`config.mk`:
```
export PLATFORM = ihp-sg13g2
export DESIGN_NAME = store_buffer
export DESIGN_NICKNAME = d
export VERILOG_FILES = /design/src/rtl/store_buffer.sv
export SDC_FILE = /design/constraint.sdc
export NUM_CORES = 1
export LEC_CHECK = 0
export BUFFER_PORTS_ARGS = -buffer_cell sg13g2_buf_2
export CORE_UTILIZATION = 30
export DETAILED_ROUTE_END_ITERATION = 6
export SETUP_SLACK_MARGIN = 0.5
export SYNTH_ARGS = -nofsm -noshare
export SYNTH_HDL_FRONTEND = slang
export SYNTH_SLANG_ARGS = --single-unit
```
`constraint.sdc`:
```
create_clock -name CLK -period 2.59 [get_ports CLK]
set_clock_uncertainty 0.05 [all_clocks]
set_input_delay 0.259 -clock CLK [delete_from_list [all_inputs] [get_ports CLK]]
set_output_delay 0.259 -clock CLK [all_outputs]
set_load 0.01 [all_outputs]
```
`src/rtl/store_buffer.sv`:
```
// Posted-write store buffer with load forwarding between the MEM stage and data memory.
// Define STORE_BUFFER_COALESCE_EN to merge a store into the youngest queued entry with the same address.
module store_buffer #(
  parameter int DEPTH = 4,
  parameter int AW    = 32,
  parameter int DW    = 32
) (
  input  logic          CLK,
  input  logic          reset,
  input  logic          cpu_store,
  input  logic          cpu_load,
  input  logic [AW-1:0] cpu_addr,
  input  logic [DW-1:0] cpu_wdata,
  output logic [DW-1:0] cpu_rdata,
  output logic          cpu_stall,
  output logic          buf_empty,
  output logic [AW-1:0] mem_address,
  output logic [DW-1:0] mem_writeData,
  output logic          mem_memWrite,
  output logic          mem_memRead,
  input  logic [DW-1:0] mem_readData
);
  localparam int PW = $clog2(DEPTH);
  localparam int CW = PW + 1;

  logic [AW-1:0] addr_q [DEPTH];
  logic [DW-1:0] data_q [DEPTH];
  logic [PW-1:0] head_q, head_d;
  logic [PW-1:0] tail_q, tail_d;
  logic [CW-1:0] count_q, count_d;

  logic          full;
  logic          loadActive;
  logic          hit;
  logic          loadMiss;
  logic          drain;
  logic          append;
  logic          stall;
  logic          wrEn;
  logic [PW-1:0] wrIdx;
  logic [DW-1:0] hitData;
`ifdef STORE_BUFFER_COALESCE_EN
  logic [PW-1:0] hitIdx;
  logic          coalesce;
`endif

  // Scan oldest to youngest so the last match found is the youngest one.
  always_comb begin
    hit     = 1'b0;
    hitData = '0;
`ifdef STORE_BUFFER_COALESCE_EN
    hitIdx  = '0;
`endif
    for (int k = 0; k < DEPTH; k++) begin
      if ((CW'(k) < count_q) && (addr_q[head_q + PW'(k)] == cpu_addr)) begin
        hit     = 1'b1;
        hitData = data_q[head_q + PW'(k)];
`ifdef STORE_BUFFER_COALESCE_EN
        hitIdx  = head_q + PW'(k);
`endif
      end
    end
  end

  always_comb begin
    full       = (count_q == CW'(DEPTH));
    loadActive = cpu_load & ~cpu_store;
    loadMiss   = loadActive & ~hit;
    drain      = (count_q != '0) & ~loadMiss;
`ifdef STORE_BUFFER_COALESCE_EN
    // A head entry leaving memory-side this cycle cannot absorb the store.
    coalesce   = cpu_store & hit & ~(drain & (hitIdx == head_q));
    stall      = cpu_store & ~coalesce & full;
    append     = cpu_store & ~coalesce & ~full;
    wrEn       = append | coalesce;
    wrIdx      = coalesce ? hitIdx : tail_q;
`else
    stall      = cpu_store & full;
    append     = cpu_store & ~full;
    wrEn       = append;
    wrIdx      = tail_q;
`endif
  end

  always_comb begin
    head_d  = drain ? head_q + PW'(1) : head_q;
    tail_d  = append ? tail_q + PW'(1) : tail_q;
    count_d = count_q;
    if (append && !drain) begin
      count_d = count_q + CW'(1);
    end else if (!append && drain) begin
      count_d = count_q - CW'(1);
    end
  end

  always_ff @(posedge CLK) begin
    if (!reset) begin
      head_q  <= '0;
      tail_q  <= '0;
      count_q <= '0;
    end else begin
      head_q  <= head_d;
      tail_q  <= tail_d;
      count_q <= count_d;
    end
  end

  // Entry storage is never reset; slots outside head..head+count are ignored.
  always_ff @(posedge CLK) begin
    if (wrEn) begin
      addr_q[wrIdx] <= cpu_addr;
      data_q[wrIdx] <= cpu_wdata;
    end
  end

  always_comb begin
    cpu_rdata     = '0;
    cpu_stall     = 1'b0;
    buf_empty     = 1'b1;
    mem_address   = '0;
    mem_writeData = '0;
    mem_memWrite  = 1'b0;
    mem_memRead   = 1'b0;
    if (reset) begin
      buf_empty = (count_q == '0);
      cpu_stall = stall;
      if (loadMiss) begin
        mem_memRead = 1'b1;
        mem_address = cpu_addr;
        cpu_rdata   = mem_readData;
      end else begin
        if (loadActive) begin
          cpu_rdata = hitData;
        end
        if (drain) begin
          mem_memWrite  = 1'b1;
          mem_address   = addr_q[head_q];
          mem_writeData = data_q[head_q];
        end
      end
    end
  end

endmodule

```
==> summary.txt, run 1 <==
Timing
  • Final setup fails: between 90 and 100
  • Slew HR: 0.8161
  • Worst Max-Slew Pin Slew: around 460 ps
  • Total Neg Setup Slack: -23510 ps
  • WHS: about 140 ps
  • Fin crit share: 1.115
  • RSZ-0062 raised after global routing: yes
  • Achievable Freq: ~350 MHz
  • Final hold vios: 0
  • Pins over their fanout limit: 0
  • Final Critical Period: between 2000 and 3000 ps
  • Slew Viols, Final: 0
  • Final WS setup: -298.7 ps

Cells and area
  • Most frequent cells in the layout: mux2_1, buf_1, tiehi, dfrbpq_1, o21ai_1
  • Total Nets Final: 2921
  • Most common cell after layout, fill and taps aside: mux2_1
  • Final instance area: ~47000 µm²
  • Synthesis-to-layout area growth: 22.93%
  • Fillers: about 8000
  • Share of cells above drive strength 1: 0.1638
  • Fin cells: 2827
  • Antenna diodes: 0

Routing
  • Detailed Route Iter0 Violations: 1223
  • Metal3 routed WL: ~45000 µm
  • DRT antenna net count: 0
  • Post-DR wirelength/cell: 35.48 µm
  • Drt via density: approximately 6.5
  • DRC: 0
  • Max layer used: Metal5
  • Metal2 wire length: approximately 51000 µm
  • Via Count: between 15000 and 20000
  • DR pass1 iterations: 5
  • Metal4 wire len: 4659 µm
  • Total Wirelength: approximately 100000 µm

Clocking
  • Clock root cell: buf_16
  • TritonCTS buffer count: 43
  • # hold bufs at CTS: 0
  • Clock slew at reported path FFs: ~20 ps
  • Worst skew pair latency: approximately 280 ps
  • H-tree depth: 3
  • Clk sinks: around 270
  • TritonCTS clock tree: done
  • Clk buf depth: 3

Global route
  • Initial antenna violation count: 0
  • Pin count of the biggest net entering global routing: 9
  • Gr usage total: 0.08369
  • Total gr overflow: 0
  • Vias in the first global route: around 18000
  • First-pass GRT wire length: 145600 µm

Synthesis
  • Syn Area/Cell: 17.77 µm²
  • Mapped Area: approximately 38000 µm²
  • Top FF cell, synth: dfrbpq_1
  • Post-synthesis cell count: approximately 2100
  • Seq/Total Area, Yosys: 0.3420
  • FF+latch count, synth: between 200 and 300
  • Yosys warning count: 1
  • Yosys cell types: 40

Worst setup path
  • Reg2reg setup slack: around 130 ps
  • Critical Path RT: between 2000 and 2500 ps
  • Crit Path Max Fanout: 8
  • Crit Path Class: flip-flop to output pin
  • Crit end category: output pin
  • WP data arrival: roughly 2600 ps
  • Startpoint types: flip-flop

Min path
  • Hold Crit Class: input port to flip-flop

Place
  • IO buf count: 199
  • Placed insts: about 2700
  • RePlAce Congestion: 0.5279
  • Dpl hpwl: 80300 µm
  • Placed Area: roughly 43000 µm²
  • Dpl ws: -177.1 ps

Floorplanning
  • I/O pin total: 200
  • Tap cells: 0
  • Die X: between 300 and 400 µm
  • Initial core utilization: 0.3040
  • Die H: 390.7 µm
  • Site Rows: a little over 90
  • Die Footprint: ~150000 µm²
  • Core box area: 124900 µm²

Power
  • LEAKAGE: approximately 5.2 µW
  • Cell Pwr Density: 422.0 nW/µm²
  • Peak supply drop: roughly 16 mV

Status
  • Failing checks: negative setup slack
  • Outcome: complete, but fails checks

Run
  • Max Cap Viol: 0
==> power breakdown <==
group	internal [µW]	switching (µW)
clock	2810	1410
combinational	4070	3430
sequential	7100	863
total	14000	5710
==> layer usage <==
metal,global-route usage,vias to the layer above
Metal4,0.003657,9
Metal2,0.2027,8681
Metal5,0.0004004,-
Metal3,0.1345,592
Metal1,-,9138
==> critical path: stages (launching register included) <==
cell      delay [ps]
dfrbpq_2         210
buf_8            100
buf_16            80
buf_2            120
mux2_2           230
mux2_1           130
xnor2_1          120
a21oi_1           90
nand4_1          160
nor4_2           140
buf_2            140
buf_8             90
nor2b_2           30
buf_8            100
buf_16            80
buf_8             70
a221oi_1         180
o21ai_1          120
buf_2            110
==> worst paths after layout <==
path                 startpoint             to  cells after the start
setup / recovery      head_q[0]  cpu_rdata[21]                     18
hold / removal    cpu_wdata[26]  data_q[3][26]                      2
setup reg to reg      head_q[0]      head_q[1]                     18
hold reg to reg   addr_q[2][24]  addr_q[2][24]                      2
==> metrics by stage <==
stage	util	power (µW)
final	0.3737	19690
after global routing	0.3737	20570
after CTS	0.3702	19610
after detailed placement	0.3440	15240
after global placement	0.3440	15180
after floorplan	-	13290
==> logic make-up (layout without fill, tap and decap cells) <==
logic type,Yosys count,after routing,synth area share
xor gates and xnor gates,90,90,0.03441
DFF,265,265,0.3420
and+or+nand+nor,506,506,0.1169
AOI/OAI and AO/OA,439,439,0.1155
other,1,265,0.0001912
buffers and inverters,379,806,0.1010
muxes,456,456,0.2901
==> what timing repair did <==
action | CTS | global route
pin swaps | 32 | 17
setup buffers | 21 | 8
hold endpoints to repair | 0 | 0
setup endpoints to repair | 105 | 182
gates resized for setup | 87 | 44
gates cloned | 0 | 0
==> registers in the layout (all words and copies together) (netlist names), named ones only <==
name / flops
tail_q: 2
head_q: 2
data_q: 128
count_q: 3
addr_q: 128
==> cells in the mapped netlist (all sizes together), types with 47 or more instances <==
cell / instances / area share
a22oi: 50 / 0.014
nand2: 185 / 0.035
inv: 88 / 0.013
mux4: 137 / 0.14
buf: 291 / 0.088
a221oi: 47 / 0.018
a21oi: 84 / 0.020
xnor2: 85 / 0.033
nand3: 55 / 0.013
mux2: 319 / 0.15
dfrbpq: 265 / 0.34
o21ai: 244 / 0.058
==> layout make-up <==
class / instances / area [µm²] / share of cell area
Clock buffer: 50 / 2268 / 0.04860
Clock inverter: 1 / 5.443 / 0.0001166
Inverter: 88 / 511.7 / 0.01096
Multi-Input combinational cell: 1491 / 21240 / 0.4550
Sequential cell: 265 / 12990 / 0.2783
Tie cell: 265 / 1923 / 0.04121
Timing Repair Buffer: 667 / 7735 / 0.1657
(Power assumes the default switching activity.)
==> run 2: changes to the inputs <==
CORE_ASPECT_RATIO = 1.25   (was unset)
==> summary.txt, run 2 (synthesized netlist as in run 1, its figures left out) <==
Status
  • Outcome: complete, but fails checks
  • Failing checks: negative setup slack

Power
  • Logic pwr share: 0.388
  • Peak supply drop: approximately 5.2 mV
  • Flop pwr share: 0.400
  • Net Sw Frac: 0.2899
  • Design Power: between 15000 and 20000 µW
  • LEAKAGE: approximately 5.2 µW
  • Internal: 14100 µW
  • Clock power frac: 0.212
  • Cell Pwr Density: 426.6 nW/µm²
  • Switch Pwr: just under 6000 µW

Cells and area
  • Total Nets Final: roughly 2900
  • Synthesis-to-layout area growth: 22.68%
  • Leading registers by flop count: addr_q x128, data_q x128, count_q x3
  • Most frequent cells in the layout: mux2_1, buf_1, buf_2, tiehi, dfrbpq_1
  • Share of cells above drive strength 1: 0.1755
  • Most common cell after layout, fill and taps aside: mux2_1

Timing
  • RSZ-0062 raised after global routing: yes
  • Final setup fails: roughly 100
  • Total Neg Setup Slack: -21500 ps
  • Final hold vios: 0
  • Slew HR: 0.8192
  • WHS: between 100 and 150 ps
  • Pins over their fanout limit: 0
  • Achievable Freq: 348.7 MHz
  • Fin crit share: 1.107
  • Final WS setup: -278.2 ps
  • Slew Viols, Final: 0
  • Final Critical Period: roughly 2900 ps
  • Worst Max-Slew Pin Slew: ~450 ps

Clocking
  • # hold bufs at CTS: 0
  • Clk buf depth: 3
  • Clock root cell: buf_16
  • TritonCTS clock tree: done
  • TritonCTS buffer count: between 40 and 50
  • Clk sinks: ~270
  • H-tree depth: 3
  • Clock slew at reported path FFs: approximately 30 ps
  • Worst skew pair latency: ~300 ps

Routing
  • DR pass1 iterations: 5
  • Post-DR wirelength/cell: between 30 and 40 µm
  • Metal4 wire len: ~4300 µm
  • DRT antenna net count: 0
  • DRC: 0
  • Total Wirelength: just under 100000 µm
  • Metal2 wire length: slightly below 50000 µm
  • Drt via density: approximately 6.5
  • Metal3 routed WL: 42940 µm
  • Via Count: 18280
  • Detailed Route Iter0 Violations: approximately 1100

Global route
  • Vias in the first global route: roughly 19000
  • Initial antenna violation count: 1
  • Pin count of the biggest net entering global routing: 9
  • Total gr overflow: 0
  • First-pass GRT wire length: approximately 140000 µm
  • Gr usage total: 0.08029

Place
  • IO buf count: slightly below 200
  • Dpl hpwl: 78070 µm
  • RePlAce Congestion: approximately 0.56

Floorplanning
  • Site Rows: between 100 and 150
  • Die Footprint: between 150000 and 200000 µm²
  • Die H: 432.7 µm
  • Initial core utilization: 0.3039
  • I/O pin total: 200
  • Core box area: approximately 120000 µm²
  • Tap cells: 0
  • Die X: 353.2 µm

Worst setup path
  • WP data arrival: about 2600 ps
  • Crit Path Class: flip-flop to output pin
  • Crit Path Max Fanout: 8
  • Startpoint types: flip-flop
  • Critical Path RT: between 2000 and 2500 ps
  • Crit end category: output pin

Run
  • Max Cap Viol: 0

Min path
  • Hold Crit Class: input port to flip-flop
-- run 2: cell type report --
class	instances	area [µm²]
Clock inverter	1	5.443
Tie cell	265	1923
Antenna cell	1	5.443
Fill cell	7841	78340
Sequential cell	265	12990
Multi-Input combinational cell	1491	21330
Clock buffer	50	2268
Timing Repair Buffer	666	7544
Inverter	88	511.7
-- run 2: layer usage --
metal | vias to the layer above | track usage | part of all wire
Metal1 | 9151 | - | -
Metal2 | 8550 | 0.1956 | 0.51
Metal3 | 567 | 0.1280 | 0.44
Metal4 | 11 | 0.002611 | 0.045
Metal5 | - | 0.001309 | 0.0022
-- run 2: per-stage QoR --
stage	setup WS [ps]	instances	utilization	area, µm²
floorplan	433.3	2400	-	39900
global placement	-165.1	2735	0.3416	42670
detailed placement	-301.3	2736	0.3416	42670
CTS	-354.7	2802	0.3642	45500
global route	-518.2	2827	0.3729	46580
finish	-278.2	2827	0.3729	46580
-- run 2: what timing repair did --
item	4_1_cts	5_1_grt
gates cloned	0	0
pin swaps	31	67
resized for setup	65	98
setup buffers	15	24
endpoints found under the setup margin	105	129
-- run 2: worst paths after layout --
kind                 start             to  slack [ps]  cells past startpoint
max              head_q[0]  cpu_rdata[16]        -280                     17
min reg2reg  addr_q[3][17]  addr_q[3][17]         260                      2
min          cpu_wdata[27]  data_q[3][27]         140                      2
max reg2reg      head_q[0]      head_q[1]         260                     17
-- run 2: power groups by stage --
stage / Clock [µW] / Combinational (µW) / Sequential [µW]
floorplan: 0 / 5790 / 7500
global placement: 0 / 7270 / 7930
detailed placement: 0 / 7320 / 7980
CTS: 4260 / 7470 / 7940
global route: 4410 / 8210 / 8070
finish: 4220 / 7700 / 7950
-- run 2: worst max-delay path: stages, from the launching register on --
cell	delay, ps
dfrbpq_2	220
buf_8	110
buf_16	80
buf_16	70
buf_16	80
mux4_1	230
nand2_2	50
nand3_1	100
nor4_2	170
and4_1	200
and4_2	220
buf_8	100
nor2b_2	140
buf_8	130
buf_8	80
a22oi_1	70
o21ai_1	80
buf_2	120
==> run 3: changes to the inputs <==
CORE_UTILIZATION = 45   (was 30)
==> summary.txt, run 3 (synthesized netlist as in run 1, its figures left out) <==
Global route
  • Pin count of the biggest net entering global routing: 9
  • Initial antenna violation count: 0
  • First-pass GRT wire length: roughly 140000 µm
  • Vias in the first global route: roughly 18000
  • Gr usage total: 0.1108
  • Total gr overflow: 0

Clocking
  • H-tree depth: 3
  • TritonCTS buffer count: 43
  • Clk sinks: approximately 270
  • Worst skew pair latency: between 200 and 300 ps
  • Clock root cell: buf_16
  • Clk buf depth: 3
  • Clock slew at reported path FFs: 30 ps
  • # hold bufs at CTS: 0
  • TritonCTS clock tree: done

Cells and area
  • Most common cell after layout, fill and taps aside: mux2_1
  • Most frequent cells in the layout: mux2_1, tiehi, dfrbpq_1, buf_2, o21ai_1
  • Leading registers by flop count: addr_q x128, data_q x128, count_q x3
  • Fin cells: around 2700
  • Synthesis-to-layout area growth: 20.00%
  • Share of cells above drive strength 1: 0.1655
  • Antenna diodes: 0
  • Total Nets Final: between 2000 and 3000
  • Fillers: 4476

Worst setup path
  • Reg2reg setup slack: between 200 and 250 ps
  • Reg2reg end: count_q[0]
  • Delay of the slowest critical-path stage: 260 ps
  • Crit Path Class: flip-flop to output pin
  • Most used cell, CP: buf_8
  • Startpoint types: flip-flop
  • Crit end category: output pin
  • CP Capture Point: mem_address[4]
  • WP data arrival: 2500 ps
  • Reg2Reg Depth: 18
  • Critical Path Start: head_q[0]
  • Crit Path Max Fanout: 6
  • Crit-path slowest cell: dfrbpq_2
  • Critical Path RT: about 2300 ps
  • Crit path cell chain: buf_2 > buf_8 > buf_8 > mux4_1 > xnor2_1 > nand3_1 > nor4_2 > nand4_1 > nor4_2 > buf_8 > or3_2 > o21ai_1 > buf_8 > buf_2 > o21ai_1 > buf_2
  • Reg2reg start: head_q[0]

Routing
  • Via Count: about 18000
  • Drt via density: roughly 6.7
  • Post-DR wirelength/cell: about 34 µm
  • Max layer used: Metal5
  • Metal4 wire len: just under 6000 µm
  • Metal3 routed WL: roughly 39000 µm
  • Detailed Route Iter0 Violations: ~1200
  • DRT antenna net count: 0
  • DRC: 0
  • DR pass1 iterations: 5
  • Total Wirelength: around 92000 µm
  • Metal2 wire length: roughly 47000 µm

Timing
  • Worst Max-Slew Pin Slew: about 360 ps
  • Pins over their fanout limit: 0
  • RSZ-0062 raised after global routing: yes
  • Final hold vios: 0
  • Fin crit share: 1.084
  • Final WS setup: -217.8 ps
  • Achievable Freq: around 360 MHz
  • Final setup fails: 98
  • Slew Viols, Final: 0
  • Total Neg Setup Slack: -17390 ps
  • Final Critical Period: 2808 ps
  • Slew HR: 0.8559

Place
  • RePlAce Congestion: 0.5921
  • Placed insts: approximately 2600
  • Dpl ws: -202.2 ps
  • Dpl hpwl: approximately 75000 µm
  • IO buf count: about 200

Floorplanning
  • Tap cells: 0
  • Die X: approximately 300 µm
  • Initial core utilization: 0.4559
  • Die Footprint: about 110000 µm²
  • Core box area: approximately 83000 µm²
  • I/O pin total: 200
  • Die H: about 360 µm
  • Site Rows: between 80 and 90

Status
  • Outcome: complete, but fails checks
  • Failing checks: negative setup slack

Min path
  • Hold Crit Class: input port to flip-flop

Power
  • LEAKAGE: between 2 and 3 µW
  • Peak supply drop: 7.799 mV
  • Cell Pwr Density: around 430 nW/µm²

Run
  • Max Cap Viol: 0
==> run 3: changes by cell type in the layout (fill, tap and decap cells not counted), sizes merged <==
cell / delta
buf: -83
antennanp: -1
==> run 3: critical path: cells and delay by family, from the launching register on <==
family	cells	cell delay [ps]
mux	1	130
xor+xnor	1	90
simple gates	5	780
flops	1	260
compound gates	2	190
buf+inv	7	760
==> run 3: worst min path at each step <==
stage             startpoint             to  slack [ps]  depth (start not counted)
6_report       cpu_wdata[17]  data_q[1][17]         160                          2
4_1_cts        cpu_wdata[29]  data_q[2][29]         100                          2
5_1_grt        cpu_wdata[13]  data_q[3][13]         100                          2
2_1_floorplan  addr_q[3][12]  addr_q[3][12]         230                          2
3_5_place_dp   addr_q[3][17]  addr_q[3][17]         260                          2
3_3_place_gp   addr_q[3][19]  addr_q[3][19]         240                          2
==> run 3: cell type report <==
| type | instances | area [µm²] | area share |
|---|---|---|---|
| inverter | 88 | 511.7 | 0.01123 |
| clock inverter | 1 | 5.443 | 0.0001195 |
| clock buffer | 50 | 2268 | 0.04978 |
| multi-input combinational | 1491 | 21290 | 0.4673 |
| sequential | 265 | 12990 | 0.2851 |
| timing repair buffer | 583 | 6570 | 0.1442 |
| tie | 265 | 1923 | 0.04222 |
==> run 3: repair_timing <==
item / 4_1_cts / 5_1_grt
pin swaps: 44 / 32
setup endpoints to repair: 105 / 130
setup buffers: 35 / 21
cloned: 0 / 0
endpoints found under the hold margin: 0 / 0
gates resized for setup: 109 / 42
==> run 3: per-stage QoR <==
stage                     hold WS, ps  power [µW]  area [µm²]  utilization
final                           156.2       19600       45560       0.5470
after floorplan                 231.6       13290       39900            -
after global placement          243.3       14810       41640       0.5000
after global routing            99.80       20390       45560       0.5470
after detailed placement        256.3       14970       41640       0.5000
after CTS                       98.64       19400       45120       0.5418
==> run 3: routing by layer <==
layer   global-route usage  up-vias
Metal2              0.2793     8721
Metal1                   -     8978
Metal5                   0        -
Metal4            0.006530       15
Metal3              0.1681      760
==> run 3: report_power, final <==
| part | switching [µW] | internal, µW |
|---|---|---|
| logic | 3380 | 4050 |
| registers | 919 | 7100 |
| clock network | 1340 | 2810 |
